File: src/rtl/cmul_seq_ctrl.sv
// Complex multiplier sequencer: drives one external WxW unsigned multiplier over four cycles.
// Optional macro CMUL_CONJ_EN adds a conj input selecting A*conj(B).
module cmul_seq_ctrl #(
    parameter int unsigned W = 4
) (
    input  logic              clk,
    input  logic              rst_n,
    input  logic              in_valid_i,
    output logic              in_ready_o,
    input  logic [W-1:0]      ar_i,
    input  logic [W-1:0]      ai_i,
    input  logic [W-1:0]      br_i,
    input  logic [W-1:0]      bi_i,
`ifdef CMUL_CONJ_EN
    input  logic              conj_i,
`endif
    output logic [W-1:0]      mul_a_o,
    output logic [W-1:0]      mul_b_o,
    input  logic [2*W-1:0]    mul_p_i,
    output logic              out_valid_o,
    input  logic              out_ready_i,
    output logic [2*W+1:0]    re_o,
    output logic [2*W+1:0]    im_o
);

    localparam int unsigned OW = 2 * W + 2;

    typedef enum logic [2:0] {
        StIdle,
        StP0,
        StP1,
        StP2,
        StP3,
        StDone
    } state_e;

    state_e          state_q, state_d;
    logic [W-1:0]    ar_q, ai_q, br_q, bi_q;
    logic [OW-1:0]   re_acc_q, re_acc_d;
    logic [OW-1:0]   im_acc_q, im_acc_d;
    logic [OW-1:0]   re_q, re_d;
    logic [OW-1:0]   im_q, im_d;
    logic [OW-1:0]   prod_ext;
    logic            capture;
    logic            conj_s;

`ifdef CMUL_CONJ_EN
    logic conj_q;

    always_ff @(posedge clk or negedge rst_n) begin
        if (!rst_n) begin
            conj_q <= 1'b0;
        end else if (capture) begin
            conj_q <= conj_i;
        end
    end

    assign conj_s = conj_q;
`else
    assign conj_s = 1'b0;
`endif

    assign prod_ext = {2'b00, mul_p_i};

    always_comb begin
        state_d     = state_q;
        capture     = 1'b0;
        in_ready_o  = 1'b0;
        out_valid_o = 1'b0;
        mul_a_o     = '0;
        mul_b_o     = '0;
        re_acc_d    = re_acc_q;
        im_acc_d    = im_acc_q;
        re_d        = re_q;
        im_d        = im_q;

        unique case (state_q)
            StIdle: begin
                in_ready_o = 1'b1;
                if (in_valid_i) begin
                    capture = 1'b1;
                    state_d = StP0;
                end
            end
            StP0: begin
                mul_a_o  = ar_q;
                mul_b_o  = br_q;
                re_acc_d = prod_ext;
                state_d  = StP1;
            end
            StP1: begin
                mul_a_o  = ai_q;
                mul_b_o  = bi_q;
                re_acc_d = conj_s ? re_acc_q + prod_ext : re_acc_q - prod_ext;
                state_d  = StP2;
            end
            StP2: begin
                mul_a_o  = ar_q;
                mul_b_o  = bi_q;
                im_acc_d = conj_s ? -prod_ext : prod_ext;
                state_d  = StP3;
            end
            StP3: begin
                mul_a_o  = ai_q;
                mul_b_o  = br_q;
                im_acc_d = im_acc_q + prod_ext;
                // Result registers load here so re/im stay stable through DONE and IDLE.
                re_d     = re_acc_q;
                im_d     = im_acc_q + prod_ext;
                state_d  = StDone;
            end
            StDone: begin
                out_valid_o = 1'b1;
                if (out_ready_i) begin
                    in_ready_o = 1'b1;
                    capture    = in_valid_i;
                    state_d    = in_valid_i ? StP0 : StIdle;
                end
            end
            default: begin
                state_d = StIdle;
            end
        endcase
    end

    always_ff @(posedge clk or negedge rst_n) begin
        if (!rst_n) begin
            state_q  <= StIdle;
            ar_q     <= '0;
            ai_q     <= '0;
            br_q     <= '0;
            bi_q     <= '0;
            re_acc_q <= '0;
            im_acc_q <= '0;
            re_q     <= '0;
            im_q     <= '0;
        end else begin
            state_q  <= state_d;
            re_acc_q <= re_acc_d;
            im_acc_q <= im_acc_d;
            re_q     <= re_d;
            im_q     <= im_d;
            if (capture) begin
                ar_q <= ar_i;
                ai_q <= ai_i;
                br_q <= br_i;
                bi_q <= bi_i;
            end
        end
    end

    assign re_o = re_q;
    assign im_o = im_q;

endmodule

File: config.mk
export PLATFORM = ihp-sg13g2
export DESIGN_NAME = cmul_seq_ctrl
export DESIGN_NICKNAME = d
export VERILOG_FILES = /design/src/rtl/cmul_seq_ctrl.sv
export SDC_FILE = /design/constraint.sdc
export NUM_CORES = 1
export LEC_CHECK = 0
export BUFFER_PORTS_ARGS = -buffer_cell sg13g2_buf_4
export CORE_MARGIN = 20
export CORE_UTILIZATION = 60
export DETAILED_ROUTE_END_ITERATION = 8
export GPL_ROUTABILITY_DRIVEN = 0
export PLACE_DENSITY = 0.84
export SETUP_SLACK_MARGIN = 0.02
export SYNTH_ARGS = -nofsm -noshare
export SYNTH_HDL_FRONTEND = slang
export SYNTH_SLANG_ARGS = --single-unit
File: constraint.sdc
create_clock -name clk -period 2.7 [get_ports clk]
set_input_delay 0.81 -clock clk [delete_from_list [all_inputs] [get_ports clk]]
set_output_delay 0.81 -clock clk [all_outputs]
set_load 0.005 [all_outputs]
==> results of run 1 <==
[cell type report]
| class | count | share of cell area [%] |
|---|---|---|
| timing repair buffer | 95 | 13.84 |
| clock buffer | 17 | 4.892 |
| sequential | 59 | 36.08 |
| inverter | 20 | 1.495 |
| clock inverter | 5 | 0.3398 |
| multi-input combinational | 338 | 43.35 |
[stage by stage]
stage	instances	hold slack, ns	cell area (sq um)	util, %	setup slack [ns]
2_1_floorplan	457	0.2699	6955	-	0.7924
3_3_place_gp	512	0.2749	7591	69.49	0.5093
3_5_place_dp	512	0.2783	7591	69.49	0.4576
4_1_cts	534	0.2870	8011	73.33	0.4707
5_1_grt	534	0.2986	8011	73.33	0.3078
6_report	534	0.2846	8011	73.33	0.4553
[cell usage in the layout (no fill, tap or decap), drive strengths merged, types with 17 or more instances in the layout]
cell,count
buf,112
o21ai,66
dfrbpq,59
nand2,56
a21oi,29
inv,25
mux2,24
nor2,21
a22oi,17
a221oi,17
[worst paths after layout]
path	from	cells after the start	end	slack, ns
setup / recovery	state_q[2]$_DFFE_PN0P_	5	mul_a_o[2]	0.46
hold / removal	im_o[2]$_DFFE_PN0P_	2	im_o[2]$_DFFE_PN0P_	0.28
setup reg to reg	state_q[2]$_DFFE_PN0P_	8	re_o[2]$_DFFE_PN0P_	1.14
hold reg to reg	im_o[2]$_DFFE_PN0P_	2	im_o[2]$_DFFE_PN0P_	0.28
max in group asynchronous	rst_n	4	im_o[4]$_DFFE_PN0P_	1.42
min in group asynchronous	rst_n	1	im_o[6]$_DFFE_PN0P_	0.69
[cells by family after synthesis]
logic type	Yosys count	synth area share, %
xor+xnor	19	3.966
mux	24	6.262
flops	59	41.56
buf+inv	60	8.506
compound gates	137	20.06
simple gates	158	19.65
[registers in the layout, indices dropped and copies added, names as in the netlist]
name,cells
ai_q,4
ar_q,4
bi_q,4
br_q,4
im_acc_q,10
im_o,10
re_acc_q,10
re_o,10
state_q,3
[metal layers]
| metal | part of all wire [%] | wire length, um | vias to the layer above | global-route usage, % |
|---|---|---|---|---|
| Metal1 | - | - | 1805 | - |
| Metal2 | 51 | 6755 | 1552 | 21.50 |
| Metal3 | 45 | 5961 | 117 | 13.61 |
| Metal4 | 4.7 | 629 | 0 | 0.3197 |
| Metal5 | 0 | 0 | - | 0 |
[tightest hold or removal path, cell delays in order (launching register included)]
cell and delay (ns):
dfrbpq_1 0.18, nand2_1 0.04, o21ai_1 0.04
[power by group]
part	internal, mW	total (mW)	switching (mW)
logic	0.850	1.75	0.898
registers	1.78	2.01	0.237
clock network	0.451	0.702	0.251
==> impl_metrics.tcl, run 1 <==
set metrics [dict create \
    status "finished, violations left" \
    violations "max-fanout violations" \
    cts_resized 0 \
    drive_gt1_share_pct 16.48 \
    cts_made_buffers 17 \
    core_sq_um 10920 \
    ys_top_cells_by_area "dfrbpq_1, o21ai_1, mux2_1, nand2_1, a21oi_1" \
    hold_class "reg2reg" \
    tapCellCount 0 \
    clockBufferDepth 2 \
    holdBufCountCts 0 \
    drtIter0Drc 314 \
    dieArea_sq_um 21800 \
    slowest_stage "nor3_1" \
    vias 3474 \
    antenna_found_initial 0 \
    die_h_um 147.7 \
    clk_pin_slew_ns 0.03 \
    grt_usage_pct 8.611 \
    area_growth_pct 15.18 \
    yosysMostFrequentCell "o21ai_1" \
    yosys_warnings 1 \
    multi_input_area_sq_um 3473 \
    synth_cell_types 36 \
    drv_fanout 1 \
    fin_crit_sh_pct 83.14 \
    h-tree-depth 4 \
    irDropWorstVdd_mv 11.23 \
    final_hold_viol_count 0 \
    diodes 0 \
    netlist_area_sq_um 6955 \
    setup_viol 0 \
    cts_root_buffer "buf_4" \
    power_density_nw_per_um2 557.1 \
    ys_seq_elements 59 \
    final.setup.tns_ns 0 \
    layout.nets 559 \
    avgSynthCellArea_sq_um 15.22 \
    critical_path_class "reg2out" \
    fp-row-count 27 \
    yosysTopAreaCell "dfrbpq_1" \
    grt_max_degree 17 \
    power_mw 4.463 \
    portBuffers 57 \
    syn_inst 457 \
    grt-ovfl-total 0 \
    dp_hpwl_um 10570 \
    crit_path_start_kind "flip-flop" \
    start_util_pct 63.66 \
    crit_required_ns 1.89 \
    rsz0062_at_grt "false" \
    routedWlPerCell_um 24.99 \
    cpPeakStageDelay_ns 0.46 \
    drc 0 \
    critPathCaptureType "output port" \
    fin_crit_ns 2.245 \
    nFillCells 523 \
    postRouteAntennaNets 0 \
    cts.sinks 59 \
    grt_pass1_vias 3510 \
    fmaxAchievable_mhz 445.5 \
    syn-num-nets 485 \
    worstPathCellList "inv_1 > nor3_1 > nand2_1 > o21ai_1 > buf_4" \
    ios 58 \
    cpLargestDelayFamily "simple AND/OR/NAND/NOR gates" \
    die_w_um 147.7 \
    arrival_ns 1.43 \
    tightest_slew_ns 0.5739 \
    ys_top_cells_by_count "o21ai_1, dfrbpq_1, nand2_1" \
    fin_skew_ns 0.004584 \
    cap_violations 0 \
    grt_pass1_wl_um 21510 \
    synth_ff_type "dfrbpq_1" \
    regArea_sq_um 2890 \
    via_per_inst 6.506 \
    drt-total-wl_um 13350 \
    maxSlewHeadroom_pct 77.11 \
    path_buf_inv 2 \
    synth-seq-area-share_pct 41.56 \
    clock_latency_ns 0.33 \
    cts_tree "done" \
    dr.pass1.iters 4 \
    drv_slew 0 \
    p_leak_nw 233.7 \
    cp_max_fo 8 \
    post-cts-setup-buffer-count 0 \
    netlist.area_leader.share_pct 41.56 \
]
Note: power is estimated with default switching activity, not from simulation.
==> inputs of run 2 (changes only) <==
--- a/config.mk
+++ b/config.mk
@@ -7,10 +7,10 @@
 export LEC_CHECK = 0
 export BUFFER_PORTS_ARGS = -buffer_cell sg13g2_buf_4
 export CORE_MARGIN = 20
-export CORE_UTILIZATION = 60
+export CORE_UTILIZATION = 59
 export DETAILED_ROUTE_END_ITERATION = 8
 export GPL_ROUTABILITY_DRIVEN = 0
-export PLACE_DENSITY = 0.84
+export PLACE_DENSITY = 0.83
 export SETUP_SLACK_MARGIN = 0.02
 export SYNTH_ARGS = -nofsm -noshare
 export SYNTH_HDL_FRONTEND = slang
==> constraint.sdc (replaced) <==
create_clock -name clk -period 2.2 [get_ports clk]
set_input_delay 0.66 -clock clk [delete_from_list [all_inputs] [get_ports clk]]
set_output_delay 0.66 -clock clk [all_outputs]
set_load 0.005 [all_outputs]
==> run 2 against run 1 <==
The run still ends with max-fanout violations unresolved; die area rose by 1.2%; wire length rose by 1.4%; count of clock-buffer cells in the layout did not move; first-iteration DRC count fell by 21%; via count rose by 0.60%; non-clock buffer count rose by 3; sequential share of layout area fell by 0.073 points; worst hold slack got worse by 0.0013 ns; final area rose by 0.20%; sequential power rose by 23%; setup slack got worse by 0.26 ns; largest cell class unchanged.
==> impl_metrics.tcl, run 2 (same netlist as run 1, synthesis figures left out) <==
set metrics [dict create \
    postRouteAntennaNets 0 \
    worst_hold_slack_ns 0.2832 \
    area_growth_pct 15.42 \
    path_buf_inv 1 \
    cts.sinks 59 \
    cts_tree "done" \
    dr.pass1.iters 4 \
    cts_root_buffer "buf_4" \
    drt-total-wl_um 13530 \
    arrival_ns 1.34 \
    setup_viol 0 \
    slowest_stage "dfrbpq_1" \
    rsz0062_at_grt "false" \
    post_dp_cell_area_sq_um 7608 \
    maxSlewHeadroom_pct 82.73 \
    power_mw 5.495 \
    vias 3495 \
    fmaxAchievable_mhz 499.7 \
    core_sq_um 11430 \
    p_leak_nw 269.1 \
    cpPeakStageDelay_ns 0.27 \
    clk_pin_slew_ns 0.03 \
    design_area_sq_um 8027 \
    mostFrequentLayoutCells "o21ai_1, dfrbpq_1, buf_4, nand2_1, buf_1" \
    fp-row-count 28 \
    final_util_pct 70.22 \
    holdBufCountCts 0 \
    irDropWorstVdd_mv 7.163 \
    grt_pass1_wl_um 21660 \
    cp_max_fo 8 \
    crit_path_start_kind "flip-flop" \
    fin_crit_sh_pct 90.96 \
    drc 0 \
    regArea_sq_um 2890 \
    final_common_cell "o21ai_1" \
    placed_cells_incl_taps 515 \
    clockBufferDepth 2 \
    cpLargestDelayFamily "simple AND/OR/NAND/NOR gates" \
    stdcell_count 537 \
    cts_resized 0 \
    via_per_inst 6.508 \
    dp_hpwl_um 10720 \
    dieArea_sq_um 22070 \
    critical_path_class "reg2out" \
    status "finished, violations left" \
    die_h_um 148.6 \
    grt-ovfl-total 0 \
    grt_max_degree 17 \
    fin_crit_ns 2.001 \
    critPathCaptureType "output port" \
    tightest_slew_ns 0.4331 \
    drv_fanout 1 \
    portBuffers 57 \
    final.setup.tns_ns 0 \
    clock_latency_ns 0.33 \
    multi_input_area_sq_um 3473 \
    drtIter0Drc 249 \
    ios 58 \
    h-tree-depth 4 \
    drive_gt1_share_pct 15.83 \
    diodes 0 \
    layout_setup_ws_ns 0.1990 \
    tapCellCount 0 \
    layout.nets 562 \
    hold_class "reg2reg" \
    start_util_pct 60.84 \
    drv_slew 0 \
    violations "max-fanout violations" \
    nFillCells 539 \
    pre_cts_ws_ns 0.1944 \
    cap_violations 0 \
    worstPathCellList "nor2b_1 > or2_1 > nand2_1 > o21ai_1 > buf_4" \
    antenna_found_initial 0 \
    post-cts-setup-buffer-count 0 \
    power_density_nw_per_um2 684.6 \
    final_hold_viol_count 0 \
    crit_required_ns 1.54 \
    grt_pass1_vias 3461 \
    die_w_um 148.6 \
    cts_made_buffers 17 \
    grt_usage_pct 8.667 \
    routedWlPerCell_um 25.20 \
    fin_skew_ns 0.004742 \
]
## run 2: worst paths after layout
path                                  endpoint                    from  cells past startpoint  slack [ns]
max in group asynchronous  im_o[8]$_DFFE_PN0P_                   rst_n                      3        1.12
min in group asynchronous  ai_q[3]$_DFFE_PN0P_                   rst_n                      1        0.54
hold / removal             re_o[3]$_DFFE_PN0P_     re_o[3]$_DFFE_PN0P_                      2        0.28
hold reg to reg            re_o[3]$_DFFE_PN0P_     re_o[3]$_DFFE_PN0P_                      2        0.28
setup / recovery                    mul_b_o[3]  state_q[0]$_DFFE_PN0P_                      5        0.20
setup reg to reg           bi_q[2]$_DFFE_PN0P_  state_q[0]$_DFFE_PN0P_                      7        0.64
## run 2: report_power, final
group	internal, mW	switching [mW]	total, mW
clock	0.553	0.310	0.863
sequential	2.18	0.297	2.48
combinational	1.05	1.11	2.16
## run 2: final cells by class
type | count | share of cell area (%)
clock buffers | 17 | 4.882
clock inverters | 5 | 0.3391
inverters | 20 | 1.492
multi-input cells | 338 | 43.26
flip-flops and latches | 59 | 36.01
repair buffers | 98 | 14.01
## run 2: worst min-delay path, stage by stage, from the launching register on
cell      delay, ns
dfrbpq_1       0.18
nand2_1        0.04
o21ai_1        0.04
## run 2: routing by layer
layer	track usage (%)	vias to the layer above	routed length, um
Metal1	-	1805	-
Metal2	22.06	1559	6944
Metal3	13.28	129	5816
Metal4	0.4681	2	762
Metal5	0	-	6
==> inputs of run 3 (changes only) <==
--- a/config.mk
+++ b/config.mk
@@ -7,10 +7,11 @@
 export LEC_CHECK = 0
 export BUFFER_PORTS_ARGS = -buffer_cell sg13g2_buf_4
 export CORE_MARGIN = 20
-export CORE_UTILIZATION = 59
+export CORE_UTILIZATION = 60
 export DETAILED_ROUTE_END_ITERATION = 8
 export GPL_ROUTABILITY_DRIVEN = 0
-export PLACE_DENSITY = 0.83
+export PLACE_DENSITY = 0.84
+export RECOVER_POWER = 25
 export SETUP_SLACK_MARGIN = 0.02
 export SYNTH_ARGS = -nofsm -noshare
 export SYNTH_HDL_FRONTEND = slang
==> constraint.sdc (replaced) <==
create_clock -name clk -period 2.55 [get_ports clk]
set_input_delay 0.765 -clock clk [delete_from_list [all_inputs] [get_ports clk]]
set_output_delay 0.765 -clock clk [all_outputs]
set_load 0.005 [all_outputs]
==> run 3 against run 2 <==
The flow still finishes with violations (max-fanout violations); die area is 1.2% lower; power fell by 14%; via count grew 1.2%.
==> impl_metrics.tcl, run 3 (same netlist as run 1, synthesis figures left out) <==
set metrics [dict create \
    holdBufCountCts 0 \
    rsz0062_at_grt "false" \
    clockBufferDepth 2 \
    final.setup.tns_ns 0 \
    clk_pin_slew_ns 0.03 \
    cts_resized 0 \
    tapCellCount 0 \
    via_per_inst 6.611 \
    drive_gt1_share_pct 15.89 \
    placed_cells_incl_taps 513 \
    critPathCaptureType "output port" \
    start_util_pct 63.66 \
    worst_hold_slack_ns 0.2829 \
    drc 0 \
    area_growth_pct 15.13 \
    tightest_slew_ns 0.4027 \
    drt-total-wl_um 13210 \
    post-cts-setup-buffer-count 0 \
    cpPeakStageDelay_ns 0.21 \
    grt_pass1_wl_um 21430 \
    path_buf_inv 3 \
    layout.nets 560 \
    grt-ovfl-total 0 \
    dp_hpwl_um 10550 \
    clock_latency_ns 0.32 \
    fp-row-count 27 \
    crit_path_start_kind "flip-flop" \
    irDropWorstVdd_mv 7.258 \
    grt_max_degree 17 \
    slowest_stage "dfrbpq_1" \
    dr.pass1.iters 4 \
    fin_crit_ns 2.254 \
    die_h_um 147.7 \
    cts_tree "done" \
    power_density_nw_per_um2 590.4 \
    cpLargestDelayFamily "buffers and inverters" \
    portBuffers 57 \
    cts.sinks 59 \
    grt_pass1_vias 3535 \
    p_leak_nw 234.3 \
    cts_root_buffer "buf_4" \
    worstPathCellList "buf_1 > inv_1 > nor2_1 > or2_1 > nand2_1 > o21ai_1 > buf_4" \
    setup_viol 0 \
    postRouteAntennaNets 0 \
    drv_slew 0 \
    drv_fanout 1 \
    final_hold_viol_count 0 \
    final_common_cell "o21ai_1" \
    antenna_found_initial 0 \
    diodes 0 \
    h-tree-depth 4 \
    dieArea_sq_um 21800 \
    fmaxAchievable_mhz 443.7 \
    arrival_ns 1.49 \
    fin_skew_ns 0.002218 \
    grt_usage_pct 8.556 \
    maxSlewHeadroom_pct 83.94 \
    crit_required_ns 1.79 \
    hold_class "reg2reg" \
    core_sq_um 10920 \
    violations "max-fanout violations" \
    critical_path_class "reg2out" \
    routedWlPerCell_um 24.69 \
    die_w_um 147.7 \
    cts_made_buffers 17 \
    fin_crit_sh_pct 88.38 \
    cp_max_fo 8 \
    vias 3537 \
    status "finished, violations left" \
    stdcell_count 535 \
    drtIter0Drc 312 \
    ios 58 \
    mostFrequentLayoutCells "o21ai_1, dfrbpq_1, buf_4, nand2_1, buf_1" \
    cap_violations 0 \
]
==> run 3: cell count changes in the layout (fill, tap and decap cells not counted) <==
cell,delta
buf_4,-1
buf_2,+1
buf_1,-2
==> run 3: path summary, 6_finish.rpt <==
check / to / start / cells past startpoint / slack [ns]
worst min register to register: re_o[4]$_DFFE_PN0P_ / re_o[4]$_DFFE_PN0P_ / 2 / 0.28
min in group asynchronous: re_o[6]$_DFFE_PN0P_ / rst_n / 1 / 0.64
worst min-delay path: re_o[4]$_DFFE_PN0P_ / re_o[4]$_DFFE_PN0P_ / 2 / 0.28
worst max register to register: im_acc_q[2]$_DFFE_PN0P_ / state_q[2]$_DFFE_PN0P_ / 11 / 0.66
worst max-delay path: mul_b_o[2] / state_q[2]$_DFFE_PN0P_ / 7 / 0.30
max in group asynchronous: im_acc_q[0]$_DFFE_PN0P_ / rst_n / 3 / 1.35
==> run 3: through the flow <==
step / util [%] / cell area, sq um / worst slack, ns / power (mW)
floorplan: - / 6955 / 0.6874 / 3.415
global placement: 69.52 / 7595 / 0.4821 / 3.903
detailed placement: 69.52 / 7595 / 0.4415 / 3.981
CTS: 73.36 / 8014 / 0.2954 / 4.741
global route: 73.29 / 8007 / 0.1698 / 5.022
finish: 73.29 / 8007 / 0.2962 / 4.728
==> run 3: where the power goes <==
group / internal (mW) / switching (mW)
sequential: 1.88 / 0.248
clock: 0.477 / 0.268
combinational: 0.901 / 0.955
==> run 3: area by class of cell <==
type,count,area (sq um)
multi-input combinational,338,3473
clock buffer,17,391.9
fill,527,2918
inverter,20,119.8
timing repair buffer,96,1105
sequential,59,2890
clock inverter,5,27.22
==> run 3: tightest hold or removal path, stage by stage, from the launching register on <==
cell and delay (ns):
dfrbpq_1 0.18, nand2_1 0.04, o21ai_1 0.04
==> run 3: routing by layer <==
| metal | up-vias | share of wire, % | wire, um | global-route usage (%) |
|---|---|---|---|---|
| Metal1 | 1798 | - | - | - |
| Metal2 | 1601 | 50 | 6617 | 21.95 |
| Metal3 | 138 | 44 | 5829 | 13.06 |
| Metal4 | 0 | 5.8 | 760 | 0.3410 |
| Metal5 | - | 0 | 0 | 0 |
